$ cat config.mk
export PLATFORM = ihp-sg13g2
export DESIGN_NAME = gemm_array_ctrl
export DESIGN_NICKNAME = d
export VERILOG_FILES = /design/src/rtl/gemm_array_ctrl.sv
export SDC_FILE = /design/constraint.sdc
export NUM_CORES = 1
export LEC_CHECK = 0
export CAP_MARGIN = 20
export CORE_ASPECT_RATIO = 0.8
export CORE_MARGIN = 20
export CORE_UTILIZATION = 50
export CTS_CLUSTER_SIZE = 5
export DETAILED_ROUTE_END_ITERATION = 7
export DONT_BUFFER_PORTS = 1
export PLACE_DENSITY = 0.68
export SYNTH_ARGS = -nofsm -noshare
export SYNTH_HDL_FRONTEND = slang
export SYNTH_SLANG_ARGS = --single-unit
$ cat constraint.sdc
create_clock -name clk -period 4.11 [get_ports clk]
set_input_delay 1.0275 -clock clk [delete_from_list [all_inputs] [get_ports clk]]
set_output_delay 1.0275 -clock clk [all_outputs]
set_load 0.03 [all_outputs]
$ cat src/rtl/gemm_array_ctrl.sv
// gemm_array_ctrl: sequencer for an NxN systolic GEMM array (clear, feed, drain, capture)
module gemm_array_ctrl #(
  parameter int N      = 4,
  parameter int ADDR_W = 8
) (
  input  logic              clk,
  input  logic              reset,
  input  logic              start,
  input  logic [ADDR_W:0]   k_len,
  input  logic              abort,
  output logic              busy,
  output logic              done,
  output logic              aborted,
  output logic              cfg_err,
  output logic              rd_en,
  output logic [ADDR_W-1:0] rd_addr,
  output logic [N-1:0]      skew_valid,
  output logic              array_clr,
  output logic              res_capture
);
  localparam logic [2:0] IDLE  = 3'd0;
  localparam logic [2:0] CLEAR = 3'd1;
  localparam logic [2:0] FEED  = 3'd2;
  localparam logic [2:0] DRAIN = 3'd3;
  localparam logic [2:0] DONE  = 3'd4;
  localparam int CW = $clog2(2 * N) + 1;
  logic [2:0] state, n_state;
  logic [ADDR_W-1:0] k_last;
  logic [CW-1:0] cnt;
  logic legal, go, abt, last_feed, last_drain;
  assign legal      = (k_len != '0) && (k_len <= ((ADDR_W + 1)'(1) << ADDR_W));
  assign go         = (state == IDLE) && start && legal;
  assign abt        = abort && (state != IDLE);
  assign last_feed  = (state == FEED) && (rd_addr == k_last);
  assign last_drain = (state == DRAIN) && (cnt == CW'(2 * N - 1));
  // next state: abort overrides every normal transition
  always_comb
    n_state = abt               ? IDLE  :
              go                ? CLEAR :
              (state == CLEAR)  ? FEED  :
              last_feed         ? DRAIN :
              last_drain        ? DONE  :
              (state == DONE)   ? IDLE  : state;
  // state, counters and registered outputs derived from the next state
  always_ff @(posedge clk or posedge reset)
    if (reset) begin
      state       <= IDLE;
      k_last      <= '0;
      cnt         <= '0;
      busy        <= 1'b0;
      done        <= 1'b0;
      aborted     <= 1'b0;
      cfg_err     <= 1'b0;
      rd_en       <= 1'b0;
      rd_addr     <= '0;
      skew_valid  <= '0;
      array_clr   <= 1'b1;
      res_capture <= 1'b0;
    end else begin
      state       <= n_state;
      if (go) k_last <= ADDR_W'(k_len - 1'b1);
      cnt         <= (state == DRAIN) ? cnt + 1'b1 : '0;
      busy        <= n_state != IDLE;
      done        <= n_state == DONE;
      aborted     <= abt;
      cfg_err     <= (state == IDLE) && start && !legal;
      rd_en       <= n_state == FEED;
      rd_addr     <= (state == FEED && n_state == FEED) ? rd_addr + 1'b1 : '0;
      skew_valid  <= abt ? '0 : (skew_valid << 1) | N'(rd_en);
      array_clr   <= (n_state == CLEAR) || abt;
      res_capture <= !abt && (state == DRAIN) && (cnt == CW'(2 * N - 2));
    end
endmodule
$ cat ihp-sg13g2_excerpts/config.mk
# Excerpt of ihp-sg13g2/config.mk
# A value set with ?= is a default, which the design's own settings replace.
export DONT_USE_CELLS += \
sg13g2_lgcp_1 \
sg13g2_sighold \
sg13g2_slgcp_1 \
sg13g2_dfrbp_2
export IO_PLACER_V ?= Metal2
export IO_PLACER_H ?= Metal3
export CORE_MARGIN ?= 17.5
export PLACE_DENSITY ?= 0.65
export MIN_ROUTING_LAYER    ?= Metal2
export MAX_ROUTING_LAYER    ?= Metal5
$ cat ihp-sg13g2_excerpts/tech.lef
# Excerpt of ihp-sg13g2/lef/sg13g2_tech.lef
LAYER Metal1
  TYPE ROUTING ;
  DIRECTION HORIZONTAL ;
  PITCH 0.42 ;
  WIDTH 0.16 ;
END Metal1
LAYER Metal2
  TYPE ROUTING ;
  DIRECTION VERTICAL ;
  PITCH 0.48 ;
  WIDTH 0.20 ;
END Metal2
LAYER Metal3
  TYPE ROUTING ;
  DIRECTION HORIZONTAL ;
  PITCH 0.42 ;
  WIDTH 0.20 ;
END Metal3
LAYER Metal4
  TYPE ROUTING ;
  DIRECTION VERTICAL ;
  PITCH 0.48 ;
  WIDTH 0.20 ;
END Metal4
LAYER Metal5
  TYPE ROUTING ;
  DIRECTION HORIZONTAL ;
  PITCH 0.42 ;
  WIDTH 0.20 ;
END Metal5
# Excerpt of ihp-sg13g2/lef/sg13g2_stdcell.lef
SITE CoreSite
  CLASS CORE ;
  SIZE 0.48 BY 3.78 ;
END CoreSite
$ cat ihp-sg13g2_excerpts/setRC.tcl
# Excerpt of ihp-sg13g2/setRC.tcl
# kohm/um and pF/um, for estimates until the routed wires are extracted.
set_layer_rc -layer Metal2 -resistance 2.53519E-03 -capacitance 1.69121E-04
set_layer_rc -layer Metal3 -resistance 1.54329E-03 -capacitance 1.82832E-04
set_layer_rc -layer Metal4 -resistance 6.31424E-04 -capacitance 1.66454E-04
set_layer_rc -layer Metal5 -resistance 6.84051E-04 -capacitance 8.57431E-05
set_wire_rc -signal -resistance 2.07259E-03 -capacitance 1.73072E-04
set_wire_rc -clock -resistance 2.48603E-03 -capacitance 1.44812E-04
$ cat ihp-sg13g2_excerpts/cells.lib
/* Excerpt of the cell library that the flow read, with its values unchanged. It holds, for a
   selection of cell families, the type with the most total area after synthesis (run 1). It also
   covers part of the worst setup path after layout (run 1). Delay tables are given for some arcs of
   that path. Where several tables fit an arc's edges, the slowest sets its delay; tables that set
   no delay on this path are left out. Other cells, attributes and tables are omitted. */
/* ihp-sg13g2/lib/sg13g2_stdcell_typ_1p20V_25C.lib */
library (sg13g2_stdcell_typ_1p20V_25C) {
  delay_model : table_lookup;
  capacitive_load_unit (1,pf);
  leakage_power_unit : "1pW";
  time_unit : "1ns";
  voltage_unit : "1V";
  nom_temperature : 25;
  nom_voltage : 1.2;
  operating_conditions (sg13g2_stdcell_typ_1p20V_25C) {
    process : 1;
    temperature : 25;
    voltage : 1.2;
  }
  lu_table_template (TIMING_DELAY_7x7ds1) {
    variable_1 : input_net_transition;
    variable_2 : total_output_net_capacitance;
  }
  cell (sg13g2_buf_1) {
    area : 7.2576;
    pin (X) {
      direction : "output";
      function : "A";
      max_capacitance : 0.3;
      timing () {
        related_pin : "A";
        timing_sense : positive_unate;
        timing_type : combinational;
        cell_fall (TIMING_DELAY_7x7ds1) {
          index_1 ("0.0186, 0.0966, 0.174, 0.3294, 0.6408, 1.263, 2.5074");
          index_2 ("0.001, 0.0234, 0.039, 0.0648, 0.108, 0.18, 0.3");
          values ( \
            "0.0526983, 0.107891, 0.142774, 0.200168, 0.296146, 0.455843, 0.722237", \
            "0.0854813, 0.142136, 0.177085, 0.234525, 0.330515, 0.491617, 0.756459", \
            "0.105421, 0.163464, 0.198522, 0.256115, 0.352066, 0.511884, 0.778005", \
            "0.132725, 0.194589, 0.229552, 0.287209, 0.383192, 0.54323, 0.809102", \
            "0.16867, 0.237272, 0.27227, 0.32979, 0.425438, 0.585066, 0.851331", \
            "0.212305, 0.292907, 0.329177, 0.387075, 0.482603, 0.641712, 0.908017", \
            "0.262584, 0.362418, 0.402889, 0.463657, 0.559591, 0.719389, 0.985341" \
          );
        }
      }
    }
    pin (A) {
      direction : "input";
      capacitance : 0.00226339;
    }
  }
  cell (sg13g2_dfrbpq_1) {
    area : 48.9888;
    cell_leakage_power : 510.516;
    pin (Q) {
      direction : "output";
      function : "IQ";
      max_capacitance : 0.3;
    }
    pin (CLK) {
      direction : "input";
      capacitance : 0.00276968;
    }
    pin (D) {
      direction : "input";
      capacitance : 0.00141962;
    }
    pin (RESET_B) {
      direction : "input";
      capacitance : 0.00508666;
    }
    ff (IQ,IQN) {
      clear : "RESET_B'";
      clocked_on : "CLK";
      next_state : "D";
    }
  }
  cell (sg13g2_mux2_2) {
    area : 19.9584;
    pin (X) {
      direction : "output";
      function : "(!S*A0)+(S*A1)";
      max_capacitance : 0.6;
      timing () {
        related_pin : "S";
        timing_sense : negative_unate;
        timing_type : combinational;
        when : "(A0 * !A1)";
        cell_fall (TIMING_DELAY_7x7ds1) {
          index_1 ("0.0186, 0.0966, 0.174, 0.3294, 0.6408, 1.263, 2.5074");
          index_2 ("0.001, 0.0468, 0.078, 0.1296, 0.216, 0.36, 0.6");
          values ( \
            "0.15996, 0.238554, 0.27659, 0.335951, 0.43254, 0.592519, 0.858846", \
            "0.193317, 0.272163, 0.310003, 0.369416, 0.466192, 0.626262, 0.892759", \
            "0.214624, 0.293276, 0.331283, 0.390525, 0.48729, 0.647503, 0.913652", \
            "0.245266, 0.323874, 0.36169, 0.42102, 0.517797, 0.677954, 0.944068", \
            "0.28999, 0.36845, 0.406695, 0.465923, 0.56268, 0.722743, 0.98889", \
            "0.352524, 0.431608, 0.469421, 0.528779, 0.62552, 0.785975, 1.05203", \
            "0.437078, 0.517357, 0.555379, 0.61486, 0.71183, 0.872073, 1.13843" \
          );
        }
      }
    }
    pin (A0) {
      direction : "input";
      capacitance : 0.00277208;
    }
    pin (A1) {
      direction : "input";
      capacitance : 0.00287527;
    }
    pin (S) {
      direction : "input";
      capacitance : 0.00504218;
    }
  }
  cell (sg13g2_nand2_1) {
    area : 7.2576;
    cell_leakage_power : 81.2456;
    pin (Y) {
      direction : "output";
      function : "!(A*B)";
      max_capacitance : 0.3;
    }
    pin (A) {
      direction : "input";
      capacitance : 0.00288593;
    }
    pin (B) {
      direction : "input";
      capacitance : 0.00297812;
    }
  }
  cell (sg13g2_nor3_2) {
    area : 16.3296;
    cell_leakage_power : 185.71;
    pin (Y) {
      direction : "output";
      function : "!(A+B+C)";
      max_capacitance : 0.6;
    }
    pin (A) {
      direction : "input";
      capacitance : 0.00575969;
    }
    pin (B) {
      direction : "input";
      capacitance : 0.0057518;
    }
    pin (C) {
      direction : "input";
      capacitance : 0.00557185;
    }
  }
  cell (sg13g2_o21ai_1) {
    area : 9.072;
    cell_leakage_power : 126.64;
    pin (Y) {
      direction : "output";
      function : "!((A1+A2)*B1)";
      max_capacitance : 0.3;
    }
    pin (A1) {
      direction : "input";
      capacitance : 0.00337155;
    }
    pin (A2) {
      direction : "input";
      capacitance : 0.0033406;
    }
    pin (B1) {
      direction : "input";
      capacitance : 0.00320963;
    }
  }
  cell (sg13g2_xnor2_1) {
    area : 14.5152;
    cell_leakage_power : 194.767;
    pin (Y) {
      direction : "output";
      function : "!(A^B)";
      max_capacitance : 0.3;
    }
    pin (A) {
      direction : "input";
      capacitance : 0.00562179;
    }
    pin (B) {
      direction : "input";
      capacitance : 0.00508831;
    }
  }
}
=== Word level (Yosys, flattened, before mapping) ===
Index checks and enable logic that the tools add are counted.

* Register bits after elaboration: 34
* Input bits: 13
* Output and inout port bits: 19
* Word-level logic and storage cells: 53

* Add/sub/neg operators: 3
* Order comparisons: 1
* Equal/unequal tests: 10
* Multiplexer cells: 9
* Bitwise gates (word level): 1
* Reduce and logical (&&, ||, !) cells: 17

{| class="wikitable"
|+ Operators with widths
! cell !! count
|-
| $mux W3 || 6
|-
| $logic_and A1 B1 Y1 || 10
|-
| $eq A3 B2 Y1 const B || 3
|-
| $le A9 B9 Y1 const B || 1
|-
| $reduce_bool A9 Y1 || 1
|-
| $add A8 B1 Y8 const B || 1
|-
| $eq A4 B3 Y1 const B || 2
|-
| $eq A8 B8 Y1 || 1
|-
| $mux W4 || 2
|-
| $mux W8 || 1
|-
| $sub A8 B1 Y8 const B || 1
|-
| $eq A3 B1 Y1 const B || 2
|-
| $eq A3 B3 Y1 const B || 2
|-
| $reduce_bool A3 Y1 || 2
|-
| $add A4 B1 Y4 const B || 1
|-
| $or A4 B1 Y4 || 1
|-
| $logic_not A3 Y1 || 1
|-
| $logic_not A1 Y1 || 2
|-
| $logic_or A1 B1 Y1 || 1
|}

=== Longest topological paths before layout ===
Gate-level depths: netlist (run 1).

* Depth after elaboration: 10
* Mapped depth: 7
* Gate-level depth less buffers: 5

=== Least setup slack after synthesis (run 1) ===
Ideal clock, no wire load.

* Kind: in2reg
* Start point: input port k_len[0]
* End point: register rd_en
* Setup time: 135 ps
* Arrival time: 2,073 ps
* Required time: 3,975 ps
* Slack: 1,902 ps
* Cell stages on the path: 7
* Buffers on the path: 2
* Cells stage by stage: or4_1 -> buf_4 -> nor4_2 -> mux2_2 -> a21o_2 -> buf_8 -> nor4_2

* Word-level cells in the longest chain between the ends: 6
* Elaborated cells between the ends (all ways): 7
* Classes of those cells: order compare (1); eq/ne (1); mux (2); reduce/logical (3)

{| class="wikitable"
|+ Ends and longest elaborated chain
! item !! line !! source
|-
| from (decl) || 9 || <nowiki>input logic [ADDR_W:0] k_len,</nowiki>
|-
| $le A9 B9 Y1 or $reduce_bool A9 Y1 (tied branches) || 31 || <nowiki>assign legal = (k_len != '0) && (k_len <= ((ADDR_W + 1)'(1) << ADDR_W));</nowiki>
|-
| $logic_and A1 B1 Y1 * || 31 ||
|-
| $logic_and A1 B1 Y1 * || 32 || <nowiki>assign go = (state == IDLE) && start && legal;</nowiki>
|-
| $mux W3 * || 39 || <nowiki>go ? CLEAR :</nowiki>
|-
| $mux W3 * || 38 || <nowiki>n_state = abt ? IDLE :</nowiki>
|-
| $eq A3 B2 Y1 * || 67 || <nowiki>rd_en <= n_state == FEED;</nowiki>
|-
| to (signal assigned) || 54 || <nowiki>rd_en <= 1'b0;</nowiki>
|-
| to (signal assigned) || 67 ||
|-
| to (decl) || 15 || <nowiki>output logic rd_en,</nowiki>
|}

Every way passes the cells marked *; elsewhere a longest branch is shown, timed or not.
A chain may end at the register's enable or synchronous reset.

=== Worst setup path in the final report (run 1) ===
* Start point: input port k_len[0]
* End point: register rd_addr[3]

* Word-level cells in the longest chain between the ends: 8
* Elaborated cells between the ends (all ways): 9
* Classes of those cells: order compare (1); eq/ne (1); mux (3); reduce/logical (4)

{| class="wikitable"
|+ Ends and longest elaborated chain
! item !! line !! source
|-
| $le A9 B9 Y1 or $reduce_bool A9 Y1 (tied branches) || 31 ||
|-
| $logic_and A1 B1 Y1 * || 31 ||
|-
| $logic_and A1 B1 Y1 * || 32 ||
|-
| $mux W3 * || 39 ||
|-
| $mux W3 * || 38 ||
|-
| $eq A3 B2 Y1 * || 68 || <nowiki>rd_addr <= (state == FEED && n_state == FEED) ? rd_addr + 1'b1 : '0;</nowiki>
|-
| $logic_and A1 B1 Y1 * || 68 ||
|-
| $mux W8 * || 68 ||
|-
| to (signal assigned) || 68 ||
|-
| to (decl) || 16 || <nowiki>output logic [ADDR_W-1:0] rd_addr,</nowiki>
|}

Marks and branches as above.

=== Cells and area after synthesis (run 1), for the excerpt's cell types ===
{| class="wikitable"
|+ Instances and area
! cell type !! count !! area of all instances (um^2)
|-
| dfrbpq_1 || 34 || 1,665.6
|-
| xnor2_1 || 14 || 203.2
|-
| nor3_2 || 8 || 130.6
|-
| o21ai_1 || 11 || 99.8
|-
| nand2_1 || 10 || 72.6
|-
| mux2_2 || 2 || 39.9
|-
| buf_1 || 2 || 14.5
|-
| other types (24) || 83 || 865.4
|-
| all cells || 164 || 3,091.7
|}

=== Slew, load and delay along the final worst setup path (run 1) ===
With extracted wires. A load is pins plus wire; the timer also models wire resistance, so a delay can differ from the table's value at that load.

* Kind: in2reg
* Arrival at the input port: 1.0275 ns

{| class="wikitable"
|+ Arc by arc
! cell type !! arc !! transitions !! wire delay to the input (ns) !! input slew (ns) !! load (pF) !! arc delay (ns) !! arrival at the output (ns)
|-
| or4_1 || A to X || fall to fall || 0.0003 || 0.0006 || 0.0286 || 0.2805 || 1.3083
|-
| nor4_2 || C to Y || fall to rise || 0.0004 || 0.1188 || 0.0232 || 0.2550 || 1.5637
|-
| mux2_2 || S to X || rise to fall || 0.0002 || 0.2484 || 0.0149 || 0.2531 || 1.8170
|-
| a21o_2 || B1 to X || fall to fall || 0.0003 || 0.0526 || 0.0089 || 0.1440 || 1.9614
|-
| buf_1 || A to X || fall to fall || 0.0001 || 0.0389 || 0.0588 || 0.1951 || 2.1565
|-
| nor3_2 || A to Y || fall to rise || 0.0010 || 0.1858 || 0.0052 || 0.1310 || 2.2885
|}

* Arrival time: 2.2885 ns
* Required time: 4.1794 ns
* Slack: 1.8908 ns

==> results of run 1 <==
## placed cells by master (no fill, tap or decap)
cell      instances
a21o_1            3
or4_1             2
nor4_1            1
dfrbpq_1         34
inv_1            17
or2_2             1
xnor2_1          14
nand4_1           2
nor3_2            8
and2_1            4
or3_1             1
nor4_2            2
nand3_1           6
a221oi_1          1
buf_4             9
a22oi_1           2
o21ai_1          11
nor2_1           13
nand2_1          10
a21oi_1           4
nor3_1            7
nor2b_1           4
nand2b_1          1
nand3b_1          2
mux2_2            2
buf_1             7
and4_1            1
xor2_1            9
and3_1            2
a21o_2            1
## flip-flops by register name, indices dropped and copies added (netlist names)
register / count
k_last: 8
rd_addr: 8
cnt: 4
skew_valid: 4
state: 3
aborted: 1
array_clr: 1
busy: 1
cfg_err: 1
done: 1
rd_en: 1
res_capture: 1
## final cells by class
type                            instances  area, um^2  area share
Inverter                               11        59.9      0.0185
Clock inverter                          6        32.7      0.0101
Timing Repair Buffer                    7        50.8      0.0157
Multi-Input combinational cell        114        1290       0.399
Sequential cell                        34        1670       0.516
Clock buffer                            9         131      0.0404
## logic make-up after synthesis
| logic type | synth area share |
|---|---|
| compound gates | 0.0727 |
| flops | 0.539 |
| buf+inv | 0.0440 |
| mux | 0.0129 |
| simple gates | 0.224 |
| xor+xnor | 0.108 |
## report_power, final
group	switching, mW	internal, mW
registers	0.0242	0.492
clock network	0.0729	0.0843
logic	0.0384	0.0290
total	0.136	0.606
## per-stage QoR
step	power (mW)	setup slack [ns]
after floorplan	0.576	1.90
after global placement	0.589	1.73
after detailed placement	0.590	1.67
after CTS	0.747	1.89
after global routing	0.772	1.80
final	0.741	1.89
## critical path: cells and delay by family
| kind | cells | cell delay [ns] |
|---|---|---|
| and+or+nand+nor | 3 | 0.66 |
| muxes | 1 | 0.25 |
| buffers and inverters | 1 | 0.20 |
| AOI/OAI and AO/OA | 1 | 0.14 |
## worst min-delay path by stage
stage | endpoint | from | depth (start not counted) | slack [ns]
after CTS | k_last[1]$_DFFE_PP0P_ | k_last[1]$_DFFE_PP0P_ | 2 | 0.30
after global routing | k_last[2]$_DFFE_PP0P_ | k_last[2]$_DFFE_PP0P_ | 2 | 0.33
after global placement | k_last[5]$_DFFE_PP0P_ | k_last[5]$_DFFE_PP0P_ | 2 | 0.29
after floorplan | k_last[5]$_DFFE_PP0P_ | k_last[5]$_DFFE_PP0P_ | 2 | 0.27
after detailed placement | k_last[1]$_DFFE_PP0P_ | k_last[1]$_DFFE_PP0P_ | 2 | 0.29
final | k_last[5]$_DFFE_PP0P_ | k_last[5]$_DFFE_PP0P_ | 2 | 0.30
## routing by layer
metal	vias to the layer above	routed length, um
Metal1	613	-
Metal2	517	2290
Metal5	-	0
Metal3	9	2320
Metal4	0	38
==> out/metrics.cfg, run 1 <==
[outcome]
status = finished, final reports clean

[logic_synthesis]
ys_seq_area_frac = 0.539
syn_avg_cell_area_um2 = 18.9
synth.top_cell.area_share = 0.539
synthCells = 164
ys_top_cells_by_count = 34 x dfrbpq_1, 14 x xnor2_1, 13 x nor2_1
synth.net_count = 177
ys.flop_type = dfrbpq_1
yosysMostFrequentCell = dfrbpq_1
synth_cell_types = 31
netlist_area_um2 = 3090
synth.largest_area_cell = dfrbpq_1
yosys-top-cells-area = dfrbpq_1 54%, xnor2_1 6.6%, nor3_2 4.2%
yosysWarningCount = 1
ys_seq_elements = 34

[die]
tap_cells = 0
fp.dieH_um = 110
coreArea_um2 = 5610
dieArea_um2 = 14100
ios = 32
die_width_um = 128
num_rows = 17
initial_core_util = 0.551

[finish]
fin_nets = 190
diodes = 0
final_util = 0.575
stdcell_area_um2 = 3230
fillers = 293
drive_above_1_share = 0.127
final_cells = 181
area.growth.synth_to_final_pct = 4.46

[sta]
fanout_violations = 0
post-route-min-period_ns = 2.22
whs_ns = 0.299
max_freq_mhz = 451
worst_slew_pin_slew_ns = 0.513
final.setup_skew_ns = 0.00191
slew_headroom = 0.795
rsz0062_at_grt = no
fin_crit_sh = 0.540
setup_tns_ns = 0
slew_violations = 0
setup_viol = 0
hold_violations = 0

[worst_setup_path]
arrival_ns = 2.29
critPathLaunch = k_len[0]
cp_max_fo = 8
path_cells = or4_1 > nor4_2 > mux2_2 > a21o_2 > buf_1 > nor3_2
r2r_start = rd_addr[0]$_DFF_PP0_
reg2reg_to = rd_addr[3]$_DFF_PP0_
crit_path_top_delay_cell = or4_1
crit_type = in -> reg
cp.required_ns = 4.18
r2r_slack_ns = 2.58
r2r_cells = 6
crit_path_end_kind = flop
slowest_delay_ns = 0.28
cp-endpoint = rd_addr[3]$_DFF_PP0_
cp-start-kind = input pin

[cts]
clkTransAtPathRegs_ns = 0.04
clock-sinks = 34
insertion_delay_ns = 0.21
htreeDepth = 3
cts_buffer_depth = 2
numCtsBuffers = 9
cts_setup_buffers = 0
cts-resized-gates = 0
cts-root-buf = buf_4
cts_tree = done
hold_buffers = 0

[pwr]
ir_worst_vdd_mv = 1.13
p_leak_nw = 163
cellPowerDensity_nw_per_um2 = 230

[routing]
ant_nets = 0
wl_per_cell_um = 25.7
drtPass1Iterations = 4
vias = 1139
vias_per_cell = 6.29
drc = 0
wl_mm = 4.65
drt_iter0_drc = 46

[flow_run]
cap_violations = 0

[hold_path]
min_path_type = reg -> reg

[global_routing]
grt_pass1_vias = 1210
grt.busiest_layer = Metal2
antenna_found_initial = 0
grt_max_degree = 9
grt_pass1_wl_mm = 7.60
grtUsagemetal2 = 0.114
overflow = 0
grt_util_all_layers = 0.0490
grtUsagemetal4 = 0
grtUsagemetal3 = 0.0851

[placement]
dpl_cell_area_um2 = 3070
io_buffer_count = 0
dp_cells = 166
place_hpwl_mm = 3.70
gp_congestion = 0.507

Power figures use the tool's default switching activity.
==> run 2: changes to the inputs <==
--- a/config.mk
+++ b/config.mk
@@ -12,7 +12,7 @@
 export CTS_CLUSTER_SIZE = 5
 export DETAILED_ROUTE_END_ITERATION = 7
 export DONT_BUFFER_PORTS = 1
-export PLACE_DENSITY = 0.68
+export PLACE_DENSITY = 0.7
 export SYNTH_ARGS = -nofsm -noshare
 export SYNTH_HDL_FRONTEND = slang
 export SYNTH_SLANG_ARGS = --single-unit
==> constraint.sdc (replaced) <==
create_clock -name clk -period 1.9 [get_ports clk]
set_input_delay 0.475 -clock clk [delete_from_list [all_inputs] [get_ports clk]]
set_output_delay 0.475 -clock clk [all_outputs]
set_load 0.03 [all_outputs]
==> run 2 against run 1 <==
Against the previous run:
- count of clock-buffer cells in the layout unchanged
- sequential power is 110% higher
- register-to-register slack got worse by 2.2 ns
- combinational power increased by 130%
- total power grew 120%
- non-clock buffer count grew 5
- cell count increased by 2.8%
- wire length up 7.8%
- global-route usage is 0.25 points higher
- die area unchanged
- critical endpoint is now rd_addr[1]$_DFF_PP0_
==> out/metrics.cfg, run 2 (synthesized netlist as in run 1, its figures left out) <==
[outcome]
status = finished, final reports clean

[global_routing]
grt_pass1_wl_mm = 7.83
antenna_found_initial = 0
grt_max_degree = 9
grt_util_all_layers = 0.0515
overflow = 0
grt_pass1_vias = 1227

[routing]
vias_per_cell = 6.40
drt_iter0_drc = 34
dr_wl_metal3_mm = 2.43
drc = 0
wl_metal4_um = 85
wl_mm = 5.01
vias = 1191
wl_per_cell_um = 26.9
ant_nets = 0
drtPass1Iterations = 4
wirelength_metal2_mm = 2.49

[die]
die_width_um = 128
ios = 32
tap_cells = 0
dieArea_um2 = 14100
num_rows = 17
fp.dieH_um = 110
coreArea_um2 = 5610
initial_core_util = 0.551

[sta]
worst_slew_pin_slew_ns = 0.503
setup_viol = 0
rsz0062_at_grt = no
setup_tns_ns = 0
final.setup_skew_ns = 0.00530
fanout_violations = 0
max_freq_mhz = 658
hold_violations = 0
slew_headroom = 0.800
fin_crit_sh = 0.800
post-route-min-period_ns = 1.52
slew_violations = 0

[cts]
hold_buffers = 0
cts-resized-gates = 0
insertion_delay_ns = 0.22
numCtsBuffers = 9
htreeDepth = 3
clkTransAtPathRegs_ns = 0.04
cts_setup_buffers = 0
cts_tree = done
cts_buffer_depth = 2
clock-sinks = 34
cts-root-buf = buf_4

[placement]
io_buffer_count = 0
place_hpwl_mm = 3.90
gp_congestion = 0.529

[worst_setup_path]
crit_path_end_kind = flop
crit_type = reg -> reg
arrival_ns = 1.61
cp_max_fo = 8
cp-start-kind = flop
r2r_slack_ns = 0.38
cp.required_ns = 1.99

[finish]
mostFrequentLayoutCells = 34 x dfrbpq_1, 17 x inv_1, 14 x xnor2_1
drive_above_1_share = 0.124
fin_nets = 195
final_util = 0.582
area.growth.synth_to_final_pct = 5.63
final_common_cell = dfrbpq_1
largestRegisters = k_last: 8 flops, rd_addr: 8 flops
diodes = 0

[pwr]
ir_worst_vdd_mv = 3.22
p_leak_nw = 162
cellPowerDensity_nw_per_um2 = 495

[flow_run]
cap_violations = 0

[hold_path]
min_path_type = reg -> reg

==> run 2: power by group <==
part / switching, mW / internal, mW
Clock: 0.167 / 0.183
Combinational: 0.0895 / 0.0641
Sequential: 0.0494 / 1.06
==> run 2: per-stage QoR <==
stage | setup WS, ns | hold WS [ns] | total power, mW | instances | area [um^2]
final | 0.379 | 0.299 | 1.62 | 186 | 3270
after global routing | 0.310 | 0.288 | 1.68 | 186 | 3270
after CTS | 0.403 | 0.302 | 1.63 | 186 | 3270
after detailed placement | 0.179 | 0.291 | 1.28 | 171 | 3100
after global placement | 0.234 | 0.285 | 1.27 | 171 | 3100
after floorplan | 0.245 | 0.270 | 1.25 | 164 | 3090
==> run 2: final timing paths <==
kind                                        from                    end  depth (start not counted)
max in group asynchronous                  reset  k_last[5]$_DFFE_PP0P_                          3
setup reg to reg            rd_addr[5]$_DFF_PP0_   rd_addr[1]$_DFF_PP0_                          6
hold reg to reg            k_last[2]$_DFFE_PP0P_  k_last[2]$_DFFE_PP0P_                          2
hold / removal             k_last[2]$_DFFE_PP0P_  k_last[2]$_DFFE_PP0P_                          2
setup / recovery            rd_addr[5]$_DFF_PP0_   rd_addr[1]$_DFF_PP0_                          6
min in group asynchronous                  reset       cnt[0]$_DFF_PP0_                          1
==> run 2: cell type report <==
type	count	area, um^2
clock inverter	6	32.7
fill	295	2350
timing repair buffer	12	87.1
sequential	34	1670
multi-input combinational	114	1290
inverter	11	59.9
clock buffer	9	131
==> run 2: routing by layer <==
| layer | GRT usage | part of all wire | up-vias |
|---|---|---|---|
| Metal5 | 0 | 0.00060 | - |
| Metal4 | 0.000984 | 0.017 | 2 |
| Metal3 | 0.0900 | 0.49 | 25 |
| Metal2 | 0.118 | 0.50 | 536 |
| Metal1 | - | - | 628 |
==> run 2: worst max-delay path, cell delays in order, from the launching register on <==
cell	delay (ns)
dfrbpq_1	0.33
xnor2_1	0.15
nand4_1	0.13
nor4_1	0.27
a21o_2	0.19
buf_1	0.23
nor3_2	0.10
==> run 3: changes to the inputs <==
--- a/config.mk
+++ b/config.mk
@@ -12,7 +12,7 @@
 export CTS_CLUSTER_SIZE = 5
 export DETAILED_ROUTE_END_ITERATION = 7
 export DONT_BUFFER_PORTS = 1
-export PLACE_DENSITY = 0.7
+export PLACE_DENSITY = 0.68
 export SYNTH_ARGS = -nofsm -noshare
 export SYNTH_HDL_FRONTEND = slang
 export SYNTH_SLANG_ARGS = --single-unit
==> constraint.sdc (replaced) <==
create_clock -name clk -period 1.4 [get_ports clk]
set_input_delay 0.35 -clock clk [delete_from_list [all_inputs] [get_ports clk]]
set_output_delay 0.35 -clock clk [all_outputs]
set_load 0.03 [all_outputs]
==> run 3 against run 2 <==
Against the previous run:
- count of clock-buffer cells in the layout stayed put
- clock power is 34% higher
- global-route usage hardly changed
- wire length is 0.60% higher
- critical path depth stayed put
- via count is 4.6% higher
- combinational power is 44% higher
- sequential power is 37% higher
- largest cell class unchanged
- design area is 4.2% higher
==> out/metrics.cfg, run 3 (synthesized netlist as in run 1, its figures left out) <==
[worst_setup_path]
path_cells = or4_1 > nor4_2 > mux2_2 > a21o_2 > buf_8 > nor3_2
slowest_delay_ns = 0.22
crit_buf_inv = 1
crit_path_end_kind = flop
reg2reg_to = rd_addr[1]$_DFF_PP0_
crit_family = simple AND/OR/NAND/NOR gates
r2r_cells = 6
r2r_start = state[1]$_DFF_PP0_
crit_path_top_delay_cell = or4_1
cp.required_ns = 1.48
crit_type = in -> reg
r2r_slack_ns = 0.19
cp_max_fo = 8
cp-start-kind = input pin
arrival_ns = 1.31

[cts]
cts-root-buf = buf_4
clkTransAtPathRegs_ns = 0.04
cts_tree = done
cts_buffer_depth = 2
clock-sinks = 34
cts-resized-gates = 0
htreeDepth = 3
hold_buffers = 0
insertion_delay_ns = 0.22
cts_setup_buffers = 0
numCtsBuffers = 9

[die]
coreArea_um2 = 5610
dieArea_um2 = 14100
initial_core_util = 0.551
ios = 32
tap_cells = 0
num_rows = 17
fp.dieH_um = 110
die_width_um = 128

[sta]
hold_violations = 0
final.setup_skew_ns = 0.00281
slew_violations = 0
fanout_violations = 0
rsz0062_at_grt = no
slew_headroom = 0.889
post-route-min-period_ns = 1.23
worst_slew_pin_slew_ns = 0.278
fin_crit_sh = 0.881
whs_ns = 0.188
max_freq_mhz = 810
setup_viol = 0

[finish]
final_common_cell = dfrbpq_1
area.growth.synth_to_final_pct = 10.0
stdcell_area_um2 = 3400
drive_above_1_share = 0.136
diodes = 0
mostFrequentLayoutCells = 34 x dfrbpq_1, 21 x buf_1, 17 x inv_1
fin_nets = 208
largestRegisters = k_last: 8 flops, rd_addr: 8 flops
final_cells = 199

[pwr]
p_seq_frac = 0.687
p_int_mw = 1.79
p_switching_uw = 414
ir_worst_vdd_mv = 4.85
clockPowerShare = 0.213
p_leak_nw = 155
p_total_mw = 2.21
swShare = 0.188
comb_power_share = 0.100
cellPowerDensity_nw_per_um2 = 648

[placement]
dpl_cell_area_um2 = 3240
dp_cells = 184
gp_congestion = 0.513
place_hpwl_mm = 4.05
io_buffer_count = 0

[hold_path]
holdPathStages = 1
hold_start = abort
min_path_type = in -> reg
worstHoldEndpoint = state[1]$_DFF_PP0_

[routing]
dr_wl_metal3_mm = 2.48
wl_mm = 5.04
wirelength_metal2_mm = 2.40
wl_per_cell_um = 25.3
wl_metal4_um = 164
drc = 0
drt_iter0_drc = 102
drtPass1Iterations = 4
vias_per_cell = 6.26
vias = 1246
ant_nets = 0

[global_routing]
antenna_found_initial = 0
grtUsagemetal4 = 0
grt_max_degree = 9
grt_pass1_wl_mm = 7.93
grtUsagemetal3 = 0.0902
grt_pass1_vias = 1236
grtUsagemetal2 = 0.120
grt.busiest_layer = Metal2
grt_util_all_layers = 0.0519
overflow = 0

[flow_run]
cap_violations = 0

[outcome]
status = finished, final reports clean

run 3: cell types whose count changed in the layout (fill, tap and decap cells not counted):
cell   previous run  this run
buf_1            12        21
buf_8             0         2
buf_4             9        10
buf_2             0         1
run 3: cell type report:
cell class,instances,area [um^2]
sequential,34,1670
clock buffer,9,131
multi-input combinational,114,1290
fill,287,2210
clock inverter,6,32.7
timing repair buffer,25,223
inverter,11,59.9
run 3: worst max path at each step:
| stage | slack [ns] | end | start | cells after the start |
|---|---|---|---|---|
| after floorplan | -0.13 | rd_en$_DFF_PP0_ | k_len[0] | 7 |
| after global placement | 0.001 | rd_addr[7]$_DFF_PP0_ | k_len[0] | 6 |
| after detailed placement | -0.05 | rd_addr[1]$_DFF_PP0_ | k_len[0] | 6 |
| after CTS | 0.18 | rd_addr[1]$_DFF_PP0_ | k_len[0] | 6 |
| after global routing | 0.08 | rd_addr[1]$_DFF_PP0_ | state[1]$_DFF_PP0_ | 6 |
| final | 0.17 | rd_addr[1]$_DFF_PP0_ | k_len[0] | 6 |
run 3: through the flow:
stage               setup slack, ns  setup TNS, ns   util
floorplan                    -0.130         -0.945      -
detailed placement          -0.0489         -0.339  0.577
finish                        0.166              0  0.606
global placement            0.00126              0  0.577
CTS                           0.176              0  0.606
global route                 0.0767              0  0.606
run 3: power groups by stage:
stage               registers [mW]  logic, mW  clock network [mW]
finish                        1.52      0.221               0.469
global route                  1.53      0.247               0.526
CTS                           1.52      0.221               0.482
detailed placement            1.53      0.220                   0
global placement              1.53      0.211                   0
floorplan                     1.52      0.175                   0
run 3: layer usage:
| layer | share of wire | vias to the layer above |
|---|---|---|
| Metal4 | 0.033 | 0 |
| Metal2 | 0.48 | 562 |
| Metal1 | - | 652 |
| Metal3 | 0.49 | 32 |
| Metal5 | 0 | - |
